--- config.mk ---
export PLATFORM = asap7
export DESIGN_NAME = systolic_mac_array
export DESIGN_NICKNAME = d
export VERILOG_FILES = /design/src/rtl/systolic_mac_array.sv
export SDC_FILE = /design/constraint.sdc
export NUM_CORES = 1
export LEC_CHECK = 0
export ABC_AREA = 1
export BUFFER_PORTS_ARGS = -buffer_cell BUFx4_ASAP7_75t_R
export CORE_MARGIN = 1.5
export CORE_UTILIZATION = 50
export CORNER = WC
export CTS_CLUSTER_DIAMETER = 50
export DETAILED_ROUTE_END_ITERATION = 10
export PLACE_DENSITY = 0.68
export SYNTH_ARGS = -nofsm -noshare
export SYNTH_HDL_FRONTEND = slang
export SYNTH_SLANG_ARGS = --single-unit
--- constraint.sdc ---
# times in ps, capacitances in fF
create_clock -name clk -period 660 [get_ports clk]
set_clock_uncertainty 15 [all_clocks]
set_input_delay 132 -clock clk [delete_from_list [all_inputs] [get_ports clk]]
set_output_delay 132 -clock clk [all_outputs]
set_load 0.5 [all_outputs]
--- src/rtl/systolic_mac_array.sv ---
// systolic_mac_array: N x N output-stationary systolic array over four selectable semirings.
// Define SYSTOLIC_TROPICAL_EN to enable the max-plus datapath for mode 11 (otherwise mode 11 = modular).
`default_nettype none

module systolic_mac_array #(
  parameter int N = 4,
  parameter int W = 4
) (
  input  logic           clk,
  input  logic           rst_n,
  input  logic [1:0]     mode,
  input  logic           in_valid,
  output logic           in_ready,
  input  logic           in_last,
  input  logic [N*W-1:0] in_a,
  input  logic [N*W-1:0] in_b,
  output logic           out_valid,
  input  logic           out_ready,
  output logic [N*W-1:0] out_row,
  output logic           busy
);

  localparam int CW = $clog2(2 * N);
  localparam int RW = $clog2(N);
  localparam logic [W-1:0] MAXV = '1;

  typedef enum logic [1:0] {IDLE, ACCUM, FLUSH, DRAIN} state_t;

  state_t        state_q, state_d;
  logic [CW-1:0] cnt_q, cnt_d;
  logic [1:0]    mode_q, mode_d;
  logic          up_q, up_d;

  // ska/skb: per-row/column skew lines, entry at index i (or j), read at index 0
  logic [W-1:0] ska_q [N][N];
  logic [W-1:0] ska_d [N][N];
  logic [W-1:0] skb_q [N][N];
  logic [W-1:0] skb_d [N][N];
  logic [W-1:0] a_q   [N][N-1];
  logic [W-1:0] a_d   [N][N-1];
  logic [W-1:0] b_q   [N-1][N];
  logic [W-1:0] b_d   [N-1][N];
  logic [W-1:0] acc_q [N][N];
  logic [W-1:0] acc_d [N][N];
  logic [W-1:0] a_op  [N][N];
  logic [W-1:0] b_op  [N][N];

  logic          accept;
  logic          adv;
  logic          clear;
  logic [RW-1:0] row_idx;

  function automatic logic [W-1:0] mac_op(input logic [1:0] m, input logic [W-1:0] acc,
                                          input logic [W-1:0] a, input logic [W-1:0] b);
    logic [2*W-1:0] prod;
    logic [2*W:0]   sum;
    logic [W-1:0]   res;
`ifdef SYSTOLIC_TROPICAL_EN
    logic [W:0]     ts;
    logic [W-1:0]   tsat;
`endif
    prod = {{W{1'b0}}, a} * {{W{1'b0}}, b};
    sum  = {{(W+1){1'b0}}, acc} + {1'b0, prod};
    case (m)
      2'b00: res = acc | (a & b);
      2'b10: res = (sum[2*W:W] != '0) ? MAXV : sum[W-1:0];
`ifdef SYSTOLIC_TROPICAL_EN
      2'b11: begin
        ts   = {1'b0, a} + {1'b0, b};
        tsat = ts[W] ? MAXV : ts[W-1:0];
        res  = (tsat > acc) ? tsat : acc;
      end
`endif
      default: res = sum[W-1:0];
    endcase
    return res;
  endfunction

  assign accept    = in_valid & in_ready;
  assign adv       = accept | (state_q == FLUSH);
  assign clear     = accept & (state_q == IDLE);
  assign in_ready  = up_q & ((state_q == IDLE) | (state_q == ACCUM));
  assign out_valid = (state_q == DRAIN);
  assign busy      = (state_q != IDLE);
  assign row_idx   = cnt_q[RW-1:0];

  always_comb begin
    state_d = state_q;
    cnt_d   = cnt_q;
    mode_d  = mode_q;
    up_d    = 1'b1;
    case (state_q)
      IDLE: begin
        if (accept) begin
          mode_d  = mode;
          cnt_d   = '0;
          state_d = in_last ? FLUSH : ACCUM;
        end
      end
      ACCUM: begin
        if (accept && in_last) begin
          cnt_d   = '0;
          state_d = FLUSH;
        end
      end
      FLUSH: begin
        if (cnt_q == CW'(2 * N - 2)) begin
          cnt_d   = '0;
          state_d = DRAIN;
        end else begin
          cnt_d = cnt_q + CW'(1);
        end
      end
      default: begin
        if (out_ready) begin
          if (cnt_q == CW'(N - 1)) begin
            cnt_d   = '0;
            state_d = IDLE;
          end else begin
            cnt_d = cnt_q + CW'(1);
          end
        end
      end
    endcase
  end

  // Bubbles (flush or idle) carry zeros, which are neutral for every semiring.
  always_comb begin
    for (int i = 0; i < N; i++) begin
      for (int d = 0; d < N; d++) begin
        ska_d[i][d] = ska_q[i][d];
        skb_d[i][d] = skb_q[i][d];
        if (adv) begin
          if (d == i) begin
            ska_d[i][d] = accept ? in_a[i*W +: W] : '0;
            skb_d[i][d] = accept ? in_b[i*W +: W] : '0;
          end else if (d < N - 1) begin
            ska_d[i][d] = ska_q[i][(d < N - 1) ? d + 1 : d];
            skb_d[i][d] = skb_q[i][(d < N - 1) ? d + 1 : d];
          end else begin
            ska_d[i][d] = '0;
            skb_d[i][d] = '0;
          end
        end
      end
    end
    for (int i = 0; i < N; i++) begin
      for (int j = 0; j < N; j++) begin
        a_op[i][j]  = (j == 0) ? ska_q[i][0] : a_q[i][(j > 0) ? j - 1 : 0];
        b_op[i][j]  = (i == 0) ? skb_q[j][0] : b_q[(i > 0) ? i - 1 : 0][j];
        acc_d[i][j] = clear ? '0 :
                      (adv ? mac_op(mode_q, acc_q[i][j], a_op[i][j], b_op[i][j]) : acc_q[i][j]);
      end
    end
    for (int i = 0; i < N; i++) begin
      for (int j = 0; j < N - 1; j++) begin
        a_d[i][j] = adv ? a_op[i][j] : a_q[i][j];
        b_d[j][i] = adv ? b_op[j][i] : b_q[j][i];
      end
    end
  end

  always_comb begin
    out_row = '0;
    if (out_valid) begin
      for (int j = 0; j < N; j++) begin
        out_row[j*W +: W] = acc_q[row_idx][j];
      end
    end
  end

  always_ff @(posedge clk or negedge rst_n) begin
    if (!rst_n) begin
      state_q <= IDLE;
      cnt_q   <= '0;
      mode_q  <= '0;
      up_q    <= 1'b0;
      ska_q   <= '{default: '0};
      skb_q   <= '{default: '0};
      a_q     <= '{default: '0};
      b_q     <= '{default: '0};
      acc_q   <= '{default: '0};
    end else begin
      state_q <= state_d;
      cnt_q   <= cnt_d;
      mode_q  <= mode_d;
      up_q    <= up_d;
      ska_q   <= ska_d;
      skb_q   <= skb_d;
      a_q     <= a_d;
      b_q     <= b_d;
      acc_q   <= acc_d;
    end
  end

endmodule

`default_nettype wire

==> results of run 1 <==
[sequential cells by signal, summed over array words and instances (netlist names)]
signal / flops
a_op: 64
acc_q: 64
b_op: 64
ska_q: 24
skb_q: 24
cnt_q: 3
mode_q: 2
state_q: 2
up_q: 1
[worst register-to-register path, delay by kind of cell (launching register included)]
kind,cells,stage delay (ps)
fa+ha+maj,2,135
compound gates,3,107
simple gates,4,132
flops,1,110
xor+xnor,1,52
buf+inv,3,63
[metal layers]
layer  up-vias  track usage  routed length (um)
M7           -            0                   0
M5           0       0.0116                  96
M3        1004        0.204                3020
M1        7850            -                   -
M4          74       0.0144                 527
M2       11500        0.238                2310
M6           0            0                   0
[placed cells by master, fill, tap and decap left out, types with 5 or more instances in the layout]
cell type,n
BUFx8,5
BUFx2,149
BUFx16f,14
AO21x1,246
NAND2x1,144
TIEHIx1,249
NOR3x1,18
BUFx6f,5
NAND3x1,20
INVx4,6
AND3x1,33
BUFx4,56
NOR2x2,16
OA22x2,5
XNOR2x2,25
OA211x2,11
OR3x1,37
OAI21x1,143
AO22x1,15
OA21x2,105
FAx1,31
XOR2x1,8
INVx2,8
DFFASRHQNx1,248
NAND2x2,6
OAI22x1,19
OR2x2,9
AND2x2,89
AOI21x1,85
BUFx5,7
MAJx2,13
XOR2x2,97
AO32x1,36
BUFx3,14
INVx1,279
NOR2x1,390
AND4x1,6
[kinds of logic (layout without fill, tap and decap cells)]
family,count (synthesis),in the layout
AND/OR/NAND/NOR,779,779
AO/OA/AOI/OAI,674,674
buffers and inverters,458,552
flip-flops,248,248
XOR/XNOR,133,133
adder cells (fa/ha/maj),44,44
other,1,249
[where the power goes]
group	leakage, nW	total (mW)	switching [mW]	internal, mW
Sequential	501	0.680	0.158	0.521
Combinational	2930	1.51	0.832	0.674
Clock	140	0.285	0.134	0.150
Total	3570	2.47	1.12	1.34
[stage by stage]
stage                      util  area [um^2]  setup TNS [ps]  std cells
final                     0.556          323               0       2857
after detailed placement  0.537          312           -35.1       2776
after global placement    0.537          312           -5.32       2776
after CTS                 0.550          320               0       2816
after floorplan               -          305               0       2585
after global routing      0.556          323           -25.9       2857
[worst min-delay path by stage]
| stage | cells after the start | from | end |
|---|---|---|---|
| floorplan | 1 | acc_q[61] | acc_q[61] |
| global placement | 1 | acc_q[61] | acc_q[61] |
| finish | 2 | rst_n | ska_q[42] |
| global route | 2 | rst_n | ska_q[1] |
| detailed placement | 1 | acc_q[57] | acc_q[57] |
| CTS | 2 | rst_n | ska_q[1] |
[area by class of cell]
class,count,area [um^2]
Fill cell,3060,258
Clock buffer,21,5.77
Sequential cell,248,94.0
Inverter,290,12.9
Timing Repair Buffer,232,19.6
Tap cell,178,5.19
Clock inverter,9,1.14
Tie cell,249,10.9
Multi-Input combinational cell,1630,174
[what timing repair did]
item,4_1_cts,5_1_grt
setup endpoints to repair,22,30
hold buffers,1,0
setup buffers,9,41
gates resized for setup,2,8
pin swaps,6,26
hold endpoints to repair,29,0
==> results_dict.tcl, run 1 <==
set metrics [dict create \
    synth_seq_cells 248 \
    clk_path_buf_depth 3 \
    drv_slew 0 \
    synth_most_common_cell "NOR2x1" \
    cts_max_level 1 \
    overflow 0 \
    dp_hpwl_mm 4.60 \
    cp-start-kind "register" \
    rsz0062_at_grt "true" \
    layout_min_cycle_time_ps 651 \
    finalCritPeriodShare 0.986 \
    synthCells 2337 \
    yosys.area.top_type_share 0.320 \
    endpoint_kind "register" \
    grt_max_degree 86 \
    grt_pass1_vias 18700 \
    avgSynthCellArea_um2 0.126 \
    cp.required_ps 731 \
    drt-wirelength-per-cell_um 2.08 \
    synth_ff_type "DFFASRHQNx1" \
    grt.total_usage 0.0964 \
    cts_root_buf "BUFx8" \
    critPathTopFamily "adder cells" \
    yosys.area_share.adder 0.0273 \
    leakage_nw 3570 \
    synth_compound_area_frac 0.242 \
    crit_type "register to register" \
    r2r.worst_path.cells 13 \
    async_flop_share 1.00 \
    crit_arrival_ps 722 \
    dr.pass1.iters 4 \
    drt.antenna.violating_nets 0 \
    power.density_mw_per_mm2 7650 \
    timing.critical_path.cells "INVx1 > AO21x1 > AND2x2 > XOR2x2 > FAx1 > NAND2x1 > INVx1 > MAJx2 > NAND2x1 > AND2x2 > INVx2 > OA211x2 > OAI21x1" \
    synth-xor-area-share 0.0731 \
    viasPerCell 7.16 \
    crit_buf_inv 3 \
    cts_tree "built" \
    synth_cell_type_count 44 \
    timing.rr.end "acc_q[3]" \
    grt_pass1_wl_mm 9.48 \
    initialDrtViolationCount 398 \
    place.gp.congestion 0.591 \
    r2r_start "a_op[1]" \
    r2r_slack_ps 9 \
    power.total_mw 2.47 \
    synth_area_leaders "DFFASRHQNx1 (32%), NOR2x1 (12%), AO21x1 (7.3%)" \
    cap_violations 0 \
    clk_latency_ps 127 \
    netlist.top_cell.by_area "DFFASRHQNx1" \
    worst_pin_slew_ps 260 \
    boundaryPins 58 \
    yosys.area_share.simple 0.248 \
    yosysSeqAreaShare 0.320 \
    syn_to_final_growth_pct 9.89 \
    synth_comb_area_leader "simple AND/OR/NAND/NOR gates" \
    drive_gt1_frac 0.245 \
    status "finished clean" \
    cpMaxStageDelayCell "DFFASRHQNx1" \
    n_antenna_cell 0 \
    path_clk_slew_ps 26 \
    holdCritPathClass "primary input to asynchronous set/reset pin" \
    fmax_mhz 1540 \
    nNetsFinal 2738 \
    remaining_drc_errors 0 \
    cp.depth 13 \
    initial_utilization 0.506 \
    die_w_um 27.3 \
    place_ws_ps -20.7 \
    port_buffers 57 \
    ys_warn_count 1 \
    die_h_um 27.3 \
    wl_mm 5.96 \
    crit_path_end "acc_q[3]" \
    die-area_um2 743 \
    slowest_delay_ps 110 \
    num_vias 20500 \
    fp-row-count 89 \
    cts.sinks 248 \
    ys_top_cells_by_count "NOR2x1 (392), INVx1 (285), DFFASRHQNx1 (248), AO21x1 (246), NAND2x1 (145)" \
    syn_area_um2 294 \
    slew_headroom 0.188 \
    cts_inserted_buffers 17 \
    startpoint "a_op[1]" \
    path_max_fanout 4 \
    core-area_um2 581 \
    peakVddDrop_v 0.00457 \
    setup_viol_count_final 0 \
    holdWs_ps 12.3 \
    finalHoldViolations 0 \
    setup_slack_ps 9.05 \
]
Power figures use the tool's default switching activity.
==> run 2: changes to the inputs <==
- CORE_MARGIN: 1.5 -> not set
==> run 2 against run 1 <==
Against the previous run: design area barely moved; hold slack improved by 1.4 ps; utilization barely moved; critical path type unchanged.
==> results_dict.tcl, run 2 (synthesis results as in run 1) <==
set metrics [dict create \
    status "finished clean" \
    clk_path_buf_depth 3 \
    cts_inserted_buffers 17 \
    place_area_um2 312 \
    path_max_fanout 4 \
    fin_area_um2 323 \
    cts_tree "built" \
    leakage_nw 3590 \
    endpoint_kind "register" \
    peakVddDrop_v 0.00377 \
    final_common_cell "NOR2x1" \
    port_buffers 57 \
    setup_viol_count_final 0 \
    initial_utilization 0.506 \
    place_ws_ps -2.97 \
    cts_root_buf "BUFx8" \
    slew_headroom 0.191 \
    dr.pass1.iters 4 \
    die_w_um 26.3 \
    cap_violations 0 \
    fp-row-count 89 \
    cts_max_level 1 \
    core-area_um2 581 \
    boundaryPins 58 \
    overflow 0 \
    syn_to_final_growth_pct 9.92 \
    crit_arrival_ps 727 \
    viasPerCell 7.19 \
    clk_latency_ps 126 \
    power.density_mw_per_mm2 7670 \
    grt_pass1_vias 18800 \
    holdWs_ps 13.7 \
    die-area_um2 689 \
    place.gp.congestion 0.587 \
    drt-wirelength-per-cell_um 2.12 \
    remaining_drc_errors 0 \
    multi_input_area_um2 174 \
    cp-start-kind "register" \
    cts.sinks 248 \
    path_clk_slew_ps 22 \
    worst_pin_slew_ps 259 \
    timing.rr.end "acc_q[3]" \
    startpoint "a_op[1]" \
    grt.total_usage 0.104 \
    drive_gt1_frac 0.246 \
    regArea_um2 94.0 \
    rsz0062_at_grt "true" \
    fmax_mhz 1530 \
    layout_min_cycle_time_ps 653 \
    initialDrtViolationCount 402 \
    dp_hpwl_mm 4.66 \
    tns_ps 0 \
    r2r_slack_ps 7 \
    finalCritPeriodShare 0.990 \
    crit_path_end "acc_q[3]" \
    num_vias 20500 \
    drt.antenna.violating_nets 0 \
    die_h_um 26.3 \
    finalHoldViolations 0 \
    setup_slack_ps 6.86 \
    crit_type "register to register" \
    cp.required_ps 734 \
    holdCritPathClass "primary input to asynchronous set/reset pin" \
    r2r_start "a_op[1]" \
    r2r.worst_path.cells 13 \
    drv_slew 0 \
    n_antenna_cell 0 \
    grt_max_degree 91 \
    layout_common_cells "NOR2x1 (389), INVx1 (276), TIEHIx1 (249), DFFASRHQNx1 (248), AO21x1 (246)" \
    nNetsFinal 2737 \
    fillers 3090 \
    wl_mm 6.05 \
    grt_pass1_wl_mm 9.55 \
    power.total_mw 2.48 \
]
-- run 2: cell count changes in the layout (fill, tap and decap cells not counted), moves of 2 or more --
| cell | delta |
|---|---|
| BUFx3 | +8 |
| BUFx2 | -7 |
| BUFx5 | -5 |
| INVx4 | -5 |
| BUFx6f | +3 |
| INVx1 | -3 |
| INVx2 | +3 |
| BUFx10 | +2 |
| INVx3 | +2 |
-- run 2: worst min-delay path by stage --
stage                     startpoint        end  slack (ps)  depth (start not counted)
after floorplan            acc_q[61]  acc_q[61]          64                          1
after global placement     acc_q[24]  acc_q[24]          66                          1
after detailed placement   acc_q[40]  acc_q[40]          68                          1
after CTS                      rst_n  acc_q[23]          17                          2
after global routing           rst_n  acc_q[23]          10                          2
final                          rst_n  acc_q[23]          14                          2
-- run 2: timing repair --
action,in CTS,in global routing
setup endpoints to repair,23,41
hold buffers,1,0
gates resized for setup,2,12
hold endpoints to repair,35,0
setup buffers,9,41
pin swaps,3,44
-- run 2: per-stage QoR --
stage	std cells	util
6_report	2854	0.556
5_1_grt	2854	0.556
4_1_cts	2813	0.550
3_5_place_dp	2775	0.537
3_3_place_gp	2775	0.537
2_1_floorplan	2585	-
-- run 2: routing by layer --
| metal | part of all wire | wire length (um) | up-vias | GRT usage |
|---|---|---|---|---|
| M6 | 0 | 0 | 0 | 0 |
| M5 | 0.012 | 71 | 0 | 0.00852 |
| M1 | - | - | 7845 | - |
| M4 | 0.077 | 466 | 76 | 0.0136 |
| M2 | 0.37 | 2260 | 11700 | 0.247 |
| M3 | 0.54 | 3250 | 924 | 0.233 |
| M7 | 0 | 0 | - | 0 |
-- run 2: critical path, cell delays in order, from the launching register on --
cell and delay [ps]:
DFFASRHQNx1 110, INVx1 32, AO21x1 35, AND2x2 33, XOR2x2 54, FAx1 91
NAND2x1 42, INVx1 21, MAJx2 44, NAND2x1 21, AND2x2 35, INVx2 12
OA211x2 53, OAI21x1 18
-- run 2: report_power, final --
group	switching [mW]	total, mW	internal, mW
clock	0.127	0.288	0.160
sequential	0.164	0.686	0.521
combinational	0.830	1.51	0.673
total	1.12	2.48	1.35
-- run 2: layout make-up --
cell class                 count  area share
timing repair buffer         231      0.0606
inverter                     290      0.0400
sequential                   248       0.291
clock buffer                  24      0.0197
tap                          178      0.0161
tie                          249      0.0337
multi-input combinational   1630       0.538
clock inverter                 4     0.00122
==> run 3: changes to the inputs <==
- REMOVE_ABC_BUFFERS: not set -> 1
==> run 3 against run 2 <==
Against the previous run: the run now ends with negative setup slack unresolved; worst setup slack lost 9.2 ps; clock power shrank 1%; non-clock buffer count shrank 20; hold slack gained 10 ps; final cell count shrank 0.70%; highest routed layer is now M7.
==> results_dict.tcl, run 3 (synthesis results as in run 1) <==
set metrics [dict create \
    path_max_fanout 4 \
    power.total_mw 2.46 \
    crit_path_end "acc_q[5]" \
    cts_tree "built" \
    r2r.worst_path.cells 12 \
    failed_checks "negative setup slack" \
    p_switching_mw 1.11 \
    routedLengthm2_mm 2.22 \
    cp-start-kind "register" \
    clk_path_buf_depth 3 \
    grt_max_degree 80 \
    die_h_um 26.3 \
    status "complete, but fails checks" \
    die_w_um 26.3 \
    overflow 0 \
    final_common_cell "NOR2x1" \
    place.gp.congestion 0.595 \
    cp.depth 12 \
    slowest_delay_ps 111 \
    rsz0062_at_grt "true" \
    initial_utilization 0.506 \
    worst_pin_slew_ps 271 \
    dp_hpwl_mm 4.45 \
    num_vias 20200 \
    drt.antenna.violating_nets 0 \
    drive_gt1_frac 0.238 \
    crit_arrival_ps 733 \
    timing.rr.end "acc_q[5]" \
    dr.pass1.iters 4 \
    fin_area_um2 321 \
    layout_min_cycle_time_ps 662 \
    endpoint_kind "register" \
    clk_latency_ps 123 \
    fp-row-count 89 \
    boundaryPins 58 \
    drv_slew 0 \
    p_int_mw 1.35 \
    slew_headroom 0.154 \
    port_buffers 57 \
    cap_violations 0 \
    crit_type "register to register" \
    power.density_mw_per_mm2 7650 \
    cts_inserted_buffers 17 \
    timing.critical_path.cells "NOR2x1 > XNOR2x2 > OR3x1 > AND2x2 > FAx1 > NAND2x1 > INVx1 > MAJx2 > NAND3x1 > BUFx3 > AO21x1 > AO22x1" \
    grt_pass1_vias 18900 \
    r2r_start "a_op[5]" \
    nNetsFinal 2717 \
    startpoint "a_op[5]" \
    place_area_um2 312 \
    wl_mm 5.86 \
    critPathTopFamily "simple AND/OR/NAND/NOR gates" \
    layout_common_cells "NOR2x1 (390), INVx1 (279), TIEHIx1 (249), DFFASRHQNx1 (248), AO21x1 (246)" \
    path_clk_slew_ps 21 \
    holdCritPathClass "primary input to asynchronous set/reset pin" \
    drt-wirelength-per-cell_um 2.07 \
    crit_buf_inv 2 \
    swShare 0.452 \
    cts_root_buf "BUFx8" \
    setup_slack_ps -2.39 \
    cts_max_level 1 \
    peakVddDrop_v 0.00392 \
    finalCritPeriodShare 1.00 \
    syn_to_final_growth_pct 9.27 \
    combPwrFrac 0.607 \
    initialDrtViolationCount 336 \
    seq_power_share 0.277 \
    cts.sinks 248 \
    finalHoldViolations 0 \
    leakage_nw 3540 \
    pwr-share-clk 0.115 \
    wl_m4_um 530 \
    dr_wl_m3_mm 3.02 \
    remaining_drc_errors 0 \
    cpMaxStageDelayCell "DFFASRHQNx1" \
    setup_viol_count_final 2 \
    die-area_um2 689 \
    viasPerCell 7.13 \
    fmax_mhz 1510 \
    place_ws_ps -10.9 \
    grt_pass1_wl_mm 9.43 \
    grt.total_usage 0.102 \
    r2r_slack_ps -2 \
    holdWs_ps 24.2 \
    n_antenna_cell 0 \
    fin_util 0.553 \
    cp.required_ps 730 \
    core-area_um2 581 \
]
[run 3: cell count changes in the layout (fill, tap and decap cells not counted), moves of 3 or more]
cell / previous run / this run
INVx4: 1 / 4
INVx2: 11 / 8
BUFx3: 22 / 13
INVx1: 276 / 279
BUFx2: 142 / 131
[run 3: worst min-delay path by stage]
stage,to,slack [ps],depth (start not counted)
final,ska_q[21],24,2
after global routing,ska_q[21],24,2
after CTS,ska_q[21],0.9,1
after detailed placement,acc_q[61],68,1
after global placement,acc_q[61],67,1
after floorplan,acc_q[61],64,1
[run 3: final cells by class]
type	count	area (um^2)
multi-input cells	1630	174
inverters	290	12.9
repair buffers	211	18.1
flip-flops and latches	248	94.0
well taps	178	5.19
tie cells	249	10.9
clock inverters	3	0.262
clock buffers	25	6.37
fillers	3188	260
[run 3: through the flow]
step                setup TNS [ps]  instances
floorplan                  -414702       2417
global placement             -3.03       2774
detailed placement           -24.6       2774
CTS                              0       2807
global route                 -63.7       2834
finish                       -3.81       2834
[run 3: repair_timing]
action | in CTS | in global routing
pin swaps | 5 | 20
hold buffers | 0 | 1
cloned | 0 | 0
setup buffers | 5 | 26
hold endpoints to repair | 0 | 1
endpoints found under the setup margin | 19 | 17
gates resized for setup | 1 | 6
[run 3: layer usage]
layer  global-route usage  up-vias  share of wire
M4                 0.0146       75          0.090
M5                 0.0128        2          0.014
M6                      0        2              0
M7                      0        -        0.00068
M1                      -     7807              -
M3                  0.218      936           0.52
M2                  0.250    11400           0.38
[run 3: power by group through the flow]
stage	logic [mW]	clock network, mW	registers, mW
after floorplan	1.04	0	0.685
after global placement	1.45	0	0.690
after detailed placement	1.46	0	0.693
after CTS	1.47	0.287	0.685
after global routing	1.57	0.298	0.694
final	1.49	0.284	0.682
